===== src/rtl/health_tracker.sv =====
// health_tracker: per-round fighter health, hit invulnerability, KO detection and round sequencing
module health_tracker #(
   parameter int FULL_HEALTH    = 31,
   parameter int INVULN_CYCLES  = 25_000_000,
   parameter int KO_HOLD_CYCLES = 200_000_000
) (
   input  logic       clk,
   input  logic       rst_n,
   input  logic       round_start,
   input  logic       hit_l_valid,
   input  logic [4:0] hit_l_dmg,
   input  logic       hit_r_valid,
   input  logic [4:0] hit_r_dmg,
   output logic [4:0] curr_health_l,
   output logic [4:0] curr_health_r,
   output logic       invuln_l,
   output logic       invuln_r,
   output logic       hit_ack_l,
   output logic       hit_ack_r,
   output logic       round_over,
   output logic [1:0] winner
);
   localparam int MAX_T = INVULN_CYCLES > KO_HOLD_CYCLES ? INVULN_CYCLES : KO_HOLD_CYCLES;
   localparam int TW = $clog2(MAX_T + 1);
   localparam logic [4:0] FULL = 5'(FULL_HEALTH);
   localparam logic [TW-1:0] INV_LOAD = TW'(INVULN_CYCLES);
   localparam logic [TW-1:0] KO_LOAD = TW'(KO_HOLD_CYCLES - 1);
   localparam logic [TW-1:0] ONE = TW'(1);

   typedef enum logic [1:0] {IDLE, FIGHT, KO} state_t;

   state_t state, state_n;
   logic [TW-1:0] inv_l_cnt, inv_r_cnt, ko_cnt, inv_l_n, inv_r_n, ko_n;
   logic [4:0] health_l_n, health_r_n, hit_l_hp, hit_r_hp;
   logic [5:0] diff_l, diff_r;
   logic ack_l_n, ack_r_n, take_l, take_r;
   logic [1:0] winner_n;

   // The window is live while its countdown is nonzero; the count is cleared on KO entry so KO forces it low.
   assign invuln_l = inv_l_cnt != '0;
   assign invuln_r = inv_r_cnt != '0;
   assign round_over = state == KO;

   // Subtraction is one bit wider than health so an underflow shows up as a set sign bit and saturates to 0.
   assign diff_l = {1'b0, curr_health_l} - {1'b0, hit_l_dmg};
   assign diff_r = {1'b0, curr_health_r} - {1'b0, hit_r_dmg};
   assign hit_l_hp = diff_l[5] ? 5'd0 : diff_l[4:0];
   assign hit_r_hp = diff_r[5] ? 5'd0 : diff_r[4:0];
   assign take_l = state == FIGHT && hit_l_valid && !invuln_l && hit_l_dmg != 5'd0;
   assign take_r = state == FIGHT && hit_r_valid && !invuln_r && hit_r_dmg != 5'd0;

   // Next-state and next-datapath values; round_start outranks any hit arriving in the same cycle.
   always_comb begin
      state_n = state;
      health_l_n = curr_health_l;
      health_r_n = curr_health_r;
      inv_l_n = invuln_l ? inv_l_cnt - ONE : '0;
      inv_r_n = invuln_r ? inv_r_cnt - ONE : '0;
      ko_n = ko_cnt;
      ack_l_n = 1'b0;
      ack_r_n = 1'b0;
      winner_n = winner;
      case (state)
         IDLE: begin
            if (round_start) begin
               state_n = FIGHT;
               health_l_n = FULL;
               health_r_n = FULL;
               inv_l_n = '0;
               inv_r_n = '0;
            end
         end
         FIGHT: begin
            if (round_start) begin
               health_l_n = FULL;
               health_r_n = FULL;
               inv_l_n = '0;
               inv_r_n = '0;
            end else begin
               if (take_l) begin
                  health_l_n = hit_l_hp;
                  ack_l_n = 1'b1;
                  inv_l_n = INV_LOAD;
               end
               if (take_r) begin
                  health_r_n = hit_r_hp;
                  ack_r_n = 1'b1;
                  inv_r_n = INV_LOAD;
               end
               if (health_l_n == 5'd0 || health_r_n == 5'd0) begin
                  state_n = KO;
                  inv_l_n = '0;
                  inv_r_n = '0;
                  ko_n = KO_LOAD;
                  winner_n = {health_l_n == 5'd0, health_r_n == 5'd0};
               end
            end
         end
         KO: begin
            if (ko_cnt == '0) begin
               state_n = IDLE;
               winner_n = 2'b00;
            end else begin
               ko_n = ko_cnt - ONE;
            end
         end
         default: state_n = IDLE;
      endcase
   end

   // Register the FSM and datapath; reset reloads full health and clears every flag and timer.
   always_ff @(posedge clk) begin
      if (!rst_n) begin
         state <= IDLE;
         curr_health_l <= FULL;
         curr_health_r <= FULL;
         inv_l_cnt <= '0;
         inv_r_cnt <= '0;
         ko_cnt <= '0;
         hit_ack_l <= 1'b0;
         hit_ack_r <= 1'b0;
         winner <= 2'b00;
      end else begin
         state <= state_n;
         curr_health_l <= health_l_n;
         curr_health_r <= health_r_n;
         inv_l_cnt <= inv_l_n;
         inv_r_cnt <= inv_r_n;
         ko_cnt <= ko_n;
         hit_ack_l <= ack_l_n;
         hit_ack_r <= ack_r_n;
         winner <= winner_n;
      end
   end
endmodule


===== config.mk =====
export PLATFORM = ihp-sg13g2
export DESIGN_NAME = health_tracker
export DESIGN_NICKNAME = d
export VERILOG_FILES = /design/src/rtl/health_tracker.sv
export SDC_FILE = /design/constraint.sdc
export NUM_CORES = 1
export LEC_CHECK = 0
export BUFFER_PORTS_ARGS = -buffer_cell sg13g2_buf_1
export CAP_MARGIN = 0
export CELL_PAD_IN_SITES_DETAIL_PLACEMENT = 0
export CELL_PAD_IN_SITES_GLOBAL_PLACEMENT = 1
export CORE_MARGIN = 22
export CORE_UTILIZATION = 43
export CTS_CLUSTER_DIAMETER = 80
export DETAILED_ROUTE_END_ITERATION = 16
export GPL_ROUTABILITY_DRIVEN = 0
export PLACE_DENSITY = 0.79
export SLEW_MARGIN = 10
export SYNTH_ARGS = -nofsm -noshare
export SYNTH_HDL_FRONTEND = slang
export SYNTH_SLANG_ARGS = --single-unit

===== constraint.sdc =====
create_clock -name clk -period 2.3 [get_ports clk]
set_input_delay 0.69 -clock clk [delete_from_list [all_inputs] [get_ports clk]]
set_output_delay 0.69 -clock clk [all_outputs]
set_load 0.02 [all_outputs]

==> results of run 1 <==
## metrics by stage
stage	std cells	hold WS (ns)	TNS (ns)	setup WS, ns
2_1_floorplan	792	0.2687	0	0.01079
3_3_place_gp	894	0.2820	-11.24	-0.1884
3_5_place_dp	894	0.2876	-14.76	-0.2335
4_1_cts	927	0.2992	-0.02752	-0.02752
5_1_grt	943	0.2959	-0.2215	-0.04080
6_report	943	0.2818	0	0.04777
## cells in the mapped netlist (all sizes together)
master / number / area, sq um
or4: 4 / 58.06
and4: 2 / 29.03
tiehi: 1 / 7.258
buf: 41 / 402.8
nor2: 77 / 558.8
dfrbpq: 100 / 4899
nand3: 26 / 235.9
and3: 21 / 266.7
a21o: 3 / 38.10
a22oi: 2 / 21.70
inv: 38 / 206.8
xnor2: 24 / 348.4
a221oi: 14 / 203.2
and2: 15 / 136.1
nor3: 42 / 381.0
nand4: 9 / 97.98
or2: 3 / 27.22
or3: 7 / 88.91
a21oi: 43 / 395.5
nand3b: 4 / 50.80
nand2b: 22 / 199.6
nor4: 24 / 315.7
xor2: 14 / 203.2
nor2b: 29 / 263.1
o21ai: 85 / 771.1
nand2: 43 / 312.1
## metal layers
metal   GRT usage  up-vias  routed length (um)
Metal3     0.1017      119                8031
Metal2     0.1690     2307               10620
Metal4   0.004282        2                 736
Metal1          -     2861                   -
Metal5          0        -                   3
## power by group
group / total (mW) / internal (mW) / switching (mW)
clock network: 1.58 / 1.06 / 0.525
registers: 3.06 / 2.86 / 0.200
logic: 2.30 / 1.06 / 1.24
## registers in the layout, indices dropped and copies added (netlist names)
register / flops
curr_health_r: 5
state: 2
ko_cnt: 28
inv_l_cnt: 28
inv_r_cnt: 28
hit_ack_l: 1
hit_ack_r: 1
curr_health_l: 5
winner: 2
## area by class of cell
class / instances / share of cell area
clock buffer: 17 / 0.05711
inverter: 38 / 0.01576
timing repair buffer: 163 / 0.1074
multi-input combinational: 513 / 0.3851
clock inverter: 12 / 0.004978
sequential: 100 / 0.3743
tie: 100 / 0.05531
## worst max-delay path by stage
stage                 start             to  depth (start not counted)
6_report       inv_r_cnt[5]       invuln_r                          7
5_1_grt        hit_r_dmg[2]     ko_cnt[13]                         14
4_1_cts        inv_r_cnt[0]       invuln_r                          7
3_5_place_dp   hit_l_dmg[1]     ko_cnt[15]                         15
3_3_place_gp   hit_l_dmg[1]     ko_cnt[10]                         15
2_1_floorplan  hit_r_dmg[0]  inv_r_cnt[22]                         12
## cell families (layout without fill, tap and decap cells)
| group | after synthesis | in the layout | share of synthesized area |
|---|---|---|---|
| and+or+nand+nor | 328 | 328 | 0.2872 |
| AOI/OAI and AO/OA | 147 | 147 | 0.1359 |
| DFF | 100 | 100 | 0.4658 |
| buffers and inverters | 79 | 230 | 0.05796 |
| xor gates and xnor gates | 38 | 38 | 0.05244 |
| other | 1 | 100 | 0.0006900 |
## cells in the final DEF, fill, tap and decap left out
master,n
nor4_1,17
a221oi_1,14
nor3_1,41
dfrbpq_1,93
nor4_2,7
nor2_1,77
nor2b_1,27
tiehi,100
xnor2_1,24
buf_8,9
nand4_1,9
o21ai_1,85
a22oi_1,2
or3_1,7
or4_1,4
dfrbpq_2,7
inv_1,50
nor2b_2,2
buf_1,129
nand2b_1,22
nand3b_1,4
nand2_2,2
nand2_1,41
nor3_2,1
a21oi_1,41
and2_1,14
buf_2,17
buf_4,9
or2_1,3
nand3_1,26
buf_16,16
xor2_1,14
and3_1,20
and2_2,1
a21o_1,3
and3_2,1
and4_1,2
a21oi_2,2
## critical path, cell delays in order, from the launching register on
cell      delay [ns]
dfrbpq_2        0.18
or4_1           0.23
or4_1           0.24
nor4_2          0.18
buf_2           0.13
nor2b_2         0.12
nand2_2         0.09
buf_8           0.10
## timing repair
action | in CTS | in global routing
setup buffers | 4 | 16
pin swaps | 2 | 22
setup endpoints to repair | 5 | 78
resized for setup | 3 | 24
hold buffers | 0 | 0
==> summary.md, run 1 <==
| Metric | Value |
|---|---|
| I/O pins | 32 |
| FF-to-FF Start | inv_r_cnt[5] |
| Crit start category | flop |
| Max Cap Viol | 0 |
| Tap Cells | 0 |
| Post-route cell area | 0.01312 sq mm |
| Peak supply drop | 7.589 mV |
| Die Ht | 200.4 um |
| Max-fanout violation count | 1 |
| CTS tree | built |
| Share of cells above drive strength 1 | 0.07847 |
| # H-tree levels | 4 |
| Worst hold path endpoint | inv_r_cnt[0] |
| Total Wirelength | 19,390 um |
| R2R setup slack | 0.09 ns |
| Worst Path Arrival | 1.56 ns |
| Die area | 0.04016 sq mm |
| Power, Total | 6.936 mW |
| DR vias/cell | 5.609 |
| Horiz. Die Dim | 200.4 um |
| Final Skew | 0.01211 ns |
| Post-Syn Area | 0.01052 sq mm |
| DR DRC count | 0 |
| Worst slew margin | 0.8484 |
| Yosys reg bits | 100 |
| Final Util | 0.5427 |
| Final Hold Fails | 0 |
| Post-Synthesis Cells | 693 |
| Synth-to-layout area growth | 24.75% |
| Static Leak | 751.6 nW |
| Status | finished, violations left |
| Antenna viol nets, final | 0 |
| Setup violators final | 0 |
| CTS max path bufs | 2 |
| CTS root buf | buf_8 |
| Synth Area per Inst | 15.18 sq um |
| Site Rows | 41 |
| Period utilisation layout | 0.9792 |
| Reg area | 0.004912 sq mm |
| Clock Latency Late Sink | 0.30 ns |
| Slew Limit Fails | 0 |
| Crit Path Category | reg -> out |
| Fillcell total | 1,403 |
| Area of the multi-input gates | 0.005053 sq mm |
| Placed wire-length estimate | 14,930 um |
| Netlist cell types | 32 |
| Core Area | 0.02418 sq mm |
| Reg2reg end | ko_cnt[13] |
| TritonRoute pass-1 iters | 5 |
| Clk sinks | 100 |
| Minimum clock period | 2.252 ns |
| Initial core utilization | 0.4350 |
| First-pass GRT wire length | 31,410 um |
| Hold WC Path Type | reg -> reg |
| Layout Nets | 948 |
| Total GRT Usage | 0.06668 |
| Post-synthesis sequential area ratio | 0.4658 |
| Antenna violations before repair | 0 |
| Hold Startpoint | inv_r_cnt[0] |
| Number of port buffers | 31 |
| ANT cells | 0 |
| F_max | 444.0 MHz |
| Worst Path Required | 1.61 ns |
| Worst Setup End Kind | output port |
| Register-to-Register Path Depth | 13 |
| Failing checks | max-fanout violations |
| Max FO, Critical Path | 3 |
| Cell area power density | 528.6 mW/mm^2 |
| Post-DR wirelength/cell | 20.56 um |
| DRT iter0 DRCs | 349 |
| Slew @ Worst Pin | 0.3802 ns |
| Routed vias | 5,289 |
| Synthesis warning total | 1 |
| Vias in the first global route | 5,260 |
| Num CTS Buffers | 17 |
| WHS Path Cells | 1 |
| Dpl cell area | 0.01203 sq mm |
| Total congestion overflow | 0 |
| Largest net degree at the start of global routing | 17 |
| RSZ-0062 raised after global routing | true |
| Clock-pin slew on the worst setup and hold paths | 0.03 ns |
(Power assumes the default switching activity.)
==> inputs of run 2 (changes only) <==
--- a/config.mk
+++ b/config.mk
@@ -9,13 +9,14 @@
 export CAP_MARGIN = 0
 export CELL_PAD_IN_SITES_DETAIL_PLACEMENT = 0
 export CELL_PAD_IN_SITES_GLOBAL_PLACEMENT = 1
+export CORE_ASPECT_RATIO = 0.7
 export CORE_MARGIN = 22
 export CORE_UTILIZATION = 43
 export CTS_CLUSTER_DIAMETER = 80
 export DETAILED_ROUTE_END_ITERATION = 16
 export GPL_ROUTABILITY_DRIVEN = 0
+export GPL_TIMING_DRIVEN = 0
 export PLACE_DENSITY = 0.79
-export SLEW_MARGIN = 10
 export SYNTH_ARGS = -nofsm -noshare
 export SYNTH_HDL_FRONTEND = slang
 export SYNTH_SLANG_ARGS = --single-unit
==> summary.md, run 2 (synthesis gave the netlist of run 1 again) <==
| Metric | Value |
|---|---|
| Power, Total | 8.095 mW (+17%) |
| Comb power frac | 0.425 (+0.094) |
| Max Cap Viol | 0 (unchanged) |
| Minimum clock period | 2.442 ns (+0.1897 ns) |
| Top delay family on crit path | simple AND/OR/NAND/NOR gates |
| Setup ws final | -0.1419 ns (-0.1897 ns) |
| Setup TNS | -4.156 ns (-4.156 ns) |
| Total stage count of the critical path | 15 (+8) |
| Fillcell total | 1,203 (-14%) |
| Crit start category | primary input |
| Most frequent cells in the layout | 198 x buf_1, 100 x tiehi, 96 x dfrbpq_1 |
| DR vias/cell | 5.700 (+1.6%) |
| Slew @ Worst Pin | 0.3986 ns (+0.01836 ns) |
| Setup violators final | 66 (+66) |
| Failing checks | max-fanout violations, negative setup slack |
| Total congestion overflow | 0 (unchanged) |
| DRT iter0 DRCs | 349 (unchanged) |
| Largest registers | inv_l_cnt (28), inv_r_cnt (28), ko_cnt (28) |
| Switching part of the total | 0.2975 (+0.01477) |
| Register-to-Register Path Depth | 16 (+3) |
| Worst Path Required | 2.47 ns (+0.86 ns) |
| Setup Slack @ Placement | -0.8951 ns (-0.6616 ns) |
| Antenna violations before repair | 0 (unchanged) |
| Worst Path Arrival | 2.61 ns (+1.05 ns) |
| Commonest non-fill, non-tap cell in the layout | buf_1 |
| R2R setup slack | -0.11 ns (-0.20 ns) |
| Switching pwr | 2.408 mW (+23%) |
| Crit Path Category | in -> reg |
| I/O pins | 32 (unchanged) |
| Final Skew | 0.01414 ns (+0.002032 ns) |
| Routed vias | 5,985 (+13%) |
| Clk sinks | 100 (unchanged) |
| Hold WC Path Type | reg -> reg |
| Period utilisation layout | 1.062 (+0.08247) |
| Final Util | 0.6243 (+0.08156) |
| Internal power | 5.686 mW (+14%) |
| Vias in the first global route | 6,011 (+14%) |
| Slowest stage cell, crit path | a221oi_1 |
| CTS tree | built |
| Worst Setup End Kind | flop |
| First-pass GRT wire length | 36,830 um (+17%) |
| RSZ-0062 raised after global routing | true |
| DR DRC count | 0 (unchanged) |
| ANT cells | 0 (unchanged) |
| Worst Hold Slack | 0.3031 ns (+0.02123 ns) |
| Crit path buffers/inverters | 6 (+4) |
| Clock Power Share | 0.197 (-0.031) |
| Die Ht | 174.9 um (-13%) |
| CP peak stage delay | 0.24 ns (about the same) |
| Die area | 0.04038 sq mm (+0.54%) |
| Core Area | 0.02400 sq mm (-0.74%) |
| Antenna viol nets, final | 0 (unchanged) |
| Synth-to-layout area growth | 42.44% |
| Clock-pin slew on the worst setup and hold paths | 0.03 ns (about the same) |
| Number of port buffers | 27 (-13%) |
| Max FO, Critical Path | 4 (+1) |
| Initial core utilization | 0.4383 (+0.003256) |
| Share of cells above drive strength 1 | 0.1581 (+0.07962) |
| Num CTS Buffers | 17 (unchanged) |
| Slew Limit Fails | 0 (unchanged) |
| Reg power frac | 0.378 (-0.063) |
| CTS root buf | buf_8 |
| F_max | 409.5 MHz (-7.8%) |
| Layout Nets | 1,055 (+11%) |
| Static Leak | 674.9 nW (-10%) |
| Peak supply drop | 17.44 mV (+130%) |
| Status | finished, violations left |
| Total Wirelength | 23,990 um (+24%) |
| # H-tree levels | 4 (unchanged) |
| Worst slew margin | 0.8410 (-0.007320) |
| Post-DR wirelength/cell | 22.85 um (+11%) |
| Placed wire-length estimate | 15,940 um (+6.7%) |
| Horiz. Die Dim | 230.9 um (+15%) |
| Final Hold Fails | 0 (unchanged) |
| Total GRT Usage | 0.07655 (+0.009872) |
| Tap Cells | 0 (unchanged) |
| Cell area power density | 540.3 mW/mm^2 (+2.2%) |
| Largest net degree at the start of global routing | 17 (unchanged) |
| WHS Path Cells | 2 (+1) |
| Max-fanout violation count | 1 (unchanged) |
| TritonRoute pass-1 iters | 4 (-1) |
| Clock Latency Late Sink | 0.30 ns (about the same) |
| CTS max path bufs | 2 (unchanged) |
| Crit path top cell by count | buf_1 |
| Site Rows | 34 (-17%) |
| Cell-by-cell trace of the critical path | buf_1, nor4_1, nor2b_2, nor2_1, and2_2, buf_1, a221oi_1, nor4_2, a221oi_1, buf_4, buf_16, buf_16, buf_1, nor2_1, nor3_1 |
[run 2: final cells by class]
cell class                 instances  area, sq um  area share
buffer                            34        477.2     0.03185
clock buffer                      17        749.3     0.05002
clock inverter                    12        65.32    0.004360
inverter                          38        214.1     0.01429
multi-input combinational        513         5318      0.3550
sequential                       100         4906      0.3275
tie                              100        725.8     0.04844
timing repair buffer             236         2526      0.1686
[run 2: worst min-delay path, stage by stage (launching register included)]
cell and delay (ns):
dfrbpq_1 0.18, nand2_1 0.04, a21oi_1 0.05
[run 2: power groups by stage]
stage,Sequential [mW],Clock [mW],Combinational [mW]
after global routing,3.08,1.69,3.75
final,3.06,1.60,3.44
after detailed placement,3.06,0,2.10
after CTS,3.04,1.62,2.68
after global placement,3.05,0,2.03
after floorplan,3.01,0,1.68
[run 2: what timing repair did]
item	4_1_cts	5_1_grt
setup endpoints to repair	90	95
hold buffers	0	0
pin swaps	40	87
setup buffers	133	76
gates resized for setup	74	111
[run 2: path summary, 6_finish.rpt]
kind | from | to
setup / recovery | hit_r_dmg[3] | ko_cnt[12]
hold / removal | inv_r_cnt[17] | inv_r_cnt[17]
setup reg to reg | inv_r_cnt[7] | ko_cnt[18]
hold reg to reg | inv_r_cnt[17] | inv_r_cnt[17]
[run 2: routing by layer]
layer | routed length, um | global-route usage | up-vias
Metal1 | - | - | 3084
Metal2 | 11860 | 0.1743 | 2715
Metal3 | 11100 | 0.1317 | 186
Metal4 | 1026 | 0.005467 | 0
Metal5 | 0 | 0 | -
[run 2: stage by stage]
step / instance area, sq um / std cells
after floorplan: 11260 / 792
after global placement: 11460 / 819
after detailed placement: 11640 / 845
after CTS: 13830 / 999
after global routing: 14980 / 1050
final: 14980 / 1050
==> inputs of run 3 (changes only) <==
--- a/config.mk
+++ b/config.mk
@@ -16,7 +16,8 @@
 export DETAILED_ROUTE_END_ITERATION = 16
 export GPL_ROUTABILITY_DRIVEN = 0
 export GPL_TIMING_DRIVEN = 0
-export PLACE_DENSITY = 0.79
+export PLACE_DENSITY = 0.81
+export REMOVE_ABC_BUFFERS = 1
 export SYNTH_ARGS = -nofsm -noshare
 export SYNTH_HDL_FRONTEND = slang
 export SYNTH_SLANG_ARGS = --single-unit
==> summary.md, run 3 (synthesis gave the netlist of run 1 again) <==
| Metric | Value |
|---|---|
| Horiz. Die Dim | 230.9 um (unchanged) |
| Cell area power density | 533.9 mW/mm^2 (-1.2%) |
| Worst Setup End Kind | flop |
| FF-to-FF Start | inv_r_cnt[1] |
| Setup violators final | 68 (+3.0%) |
| Antenna viol nets, final | 0 (unchanged) |
| Die area | 0.04038 sq mm (unchanged) |
| Total congestion overflow | 0 (unchanged) |
| Top delay family on crit path | buffers and inverters |
| Register-to-Register Path Depth | 15 (-1) |
| Vias in the first global route | 5,337 (-11%) |
| Most frequent cells in the layout | 123 x buf_1, 100 x tiehi, 98 x dfrbpq_1 |
| ANT cells | 0 (unchanged) |
| Setup TNS | -4.827 ns (-0.6705 ns) |
| Minimum clock period | 2.422 ns (-0.01959 ns) |
| Total GRT Usage | 0.06644 (-0.01011) |
| Setup ws final | -0.1223 ns (+0.01959 ns) |
| Fillcell total | 1,349 (+12%) |
| DRT iter0 DRCs | 227 (-35%) |
| Slew @ Worst Pin | 0.3424 ns (-0.05612 ns) |
| Worst Path Required | 2.46 ns (about the same) |
| WL Metal4 | 548 um (-47%) |
| # placed instances | 822 (-2.7%) |
| Final Hold Fails | 0 (unchanged) |
| Core Area | 0.02400 sq mm (unchanged) |
| I/O pins | 32 (unchanged) |
| DR DRC count | 0 (unchanged) |
| Status | finished, violations left |
| Clk sinks | 100 (unchanged) |
| Clock-pin slew on the worst setup and hold paths | 0.03 ns (about the same) |
| DR vias/cell | 5.674 (-0.45%) |
| Total Wirelength | 20,280 um (-15%) |
| WHS Path Cells | 2 (unchanged) |
| R2R setup slack | -0.05 ns (+0.06 ns) |
| Crit Path Category | in -> reg |
| Hold WC Path Type | reg -> reg |
| Largest net degree at the start of global routing | 17 (unchanged) |
| CTS root buf | buf_8 |
| Static Leak | 737.6 nW (+9.3%) |
| Reg2reg end | inv_l_cnt[6] |
| Max Cap Viol | 0 (unchanged) |
| Tap Cells | 0 (unchanged) |
| Layout Nets | 942 (-11%) |
| Post-DR wirelength/cell | 21.65 um (-5.3%) |
| Num CTS Buffers | 17 (unchanged) |
| Hold Startpoint | inv_r_cnt[17] |
| Slew Limit Fails | 0 (unchanged) |
| # H-tree levels | 4 (unchanged) |
| Largest registers | inv_l_cnt (28), inv_r_cnt (28), ko_cnt (28) |
| Worst Path Arrival | 2.58 ns (-0.03 ns) |
| Period utilisation layout | 1.053 (-0.008518) |
| Crit path buffers/inverters | 7 (+1) |
| Synth-to-layout area growth | 25.96% |
| Worst slew margin | 0.8634 (+0.02238) |
| Clock Latency Late Sink | 0.30 ns (about the same) |
| Commonest non-fill, non-tap cell in the layout | buf_1 |
| TritonRoute pass-1 iters | 4 (unchanged) |
| Slowest stage cell, crit path | a221oi_1 |
| Worst Hold Slack | 0.2967 ns (-0.006347 ns) |
| Peak supply drop | 7.293 mV (-58%) |
| CTS max path bufs | 2 (unchanged) |
| Antenna violations before repair | 0 (unchanged) |
| Hold buffers post-CTS | 0 (unchanged) |
| Metal3 routed WL | 9335 um (-16%) |
| Number of port buffers | 31 (+15%) |
| Failing checks | max-fanout violations, negative setup slack |
| Routed vias | 5,317 (-11%) |
| Site Rows | 34 (unchanged) |
| Final Skew | 0.004667 ns (-0.009476 ns) |
| Max-fanout violation count | 1 (unchanged) |
| CTS tree | built |
| Worst hold path endpoint | inv_r_cnt[17] |
| Wl on Metal2 | 10,400 um (-12%) |
| Initial core utilization | 0.4383 (unchanged) |
| Cell-by-cell trace of the critical path | buf_16, nand2b_1, a221oi_1, buf_2, o21ai_1, nand4_1, buf_1, a221oi_1, nor4_2, buf_2, a221oi_1, buf_2, nand3_1, buf_4, buf_4, o21ai_1 |
| RSZ-0062 raised after global routing | true |
| First-pass GRT wire length | 32,370 um (-12%) |
| Share of cells above drive strength 1 | 0.09925 (-0.05884) |
| Die Ht | 174.9 um (unchanged) |
| Max FO, Critical Path | 6 (+2) |
| Crit start category | primary input |
| Fin cells | 937 (-11%) |
| F_max | 412.8 MHz (+0.81%) |
| CP peak stage delay | 0.24 ns (about the same) |
| Placed wire-length estimate | 14,650 um (-8.1%) |
==> run 3: power by group <==
| part | internal (mW) | switching, mW |
|---|---|---|
| sequential | 2.85 | 0.196 |
| clock | 1.06 | 0.530 |
| combinational | 1.14 | 1.30 |
| total | 5.04 | 2.03 |
==> run 3: what timing repair did <==
action / 4_1_cts / 5_1_grt
gates cloned: 0 / 0
pin swaps: 23 / 34
endpoints found under the hold margin: 0 / 0
setup buffers: 60 / 36
setup endpoints to repair: 87 / 89
resized for setup: 40 / 49
==> run 3: worst register-to-register path, stage delays in order (launching register included) <==
cell and delay, ns:
dfrbpq_2 0.19, or4_1 0.21, or4_1 0.25, nor4_2 0.18
buf_2 0.13, buf_2 0.09, a22oi_1 0.08, a21o_1 0.14
nor4_2 0.25, buf_2 0.16, a221oi_1 0.08, buf_2 0.12
nand3_1 0.05, buf_2 0.13, buf_4 0.14, o21ai_1 0.06
==> run 3: worst max path at each step <==
stage,start,end,slack [ns],cells after the start
floorplan,hit_l_dmg[1],ko_cnt[10],-0.79,9
global route,hit_r_dmg[0],inv_l_cnt[21],-0.22,16
CTS,inv_r_cnt[5],inv_r_cnt[14],-0.02,14
finish,hit_r_dmg[0],inv_r_cnt[21],-0.12,16
global placement,hit_l_dmg[0],ko_cnt[9],-1.88,10
detailed placement,hit_r_dmg[0],ko_cnt[5],-0.89,13
==> run 3: stage by stage <==
stage               setup slack (ns)  area, sq um  utilization  total power [mW]
global placement              -1.884        11060       0.4608             4.923
finish                       -0.1223        13250       0.5521             7.074
detailed placement           -0.8932        11350       0.4729             5.012
floorplan                    -0.7923        10830            -             4.556
CTS                         -0.01539        12740       0.5311             6.864
global route                 -0.2192        13250       0.5521             7.452
==> run 3: area by class of cell <==
| type | count | area [sq um] | area share |
|---|---|---|---|
| multi-input cells | 513 | 5169 | 0.3902 |
| flip-flops and latches | 100 | 4903 | 0.3700 |
| repair buffers | 157 | 1422 | 0.1074 |
| clock buffers | 17 | 749.3 | 0.05656 |
| tie cells | 100 | 725.8 | 0.05478 |
| inverters | 38 | 214.1 | 0.01616 |
| clock inverters | 12 | 65.32 | 0.004930 |
==> run 3: layer usage <==
layer,global-route usage,up-vias,share of wire
Metal3,0.1124,115,0.46
Metal1,-,2855,-
Metal2,0.1572,2347,0.51
Metal5,0,-,0
Metal4,0.001312,0,0.027
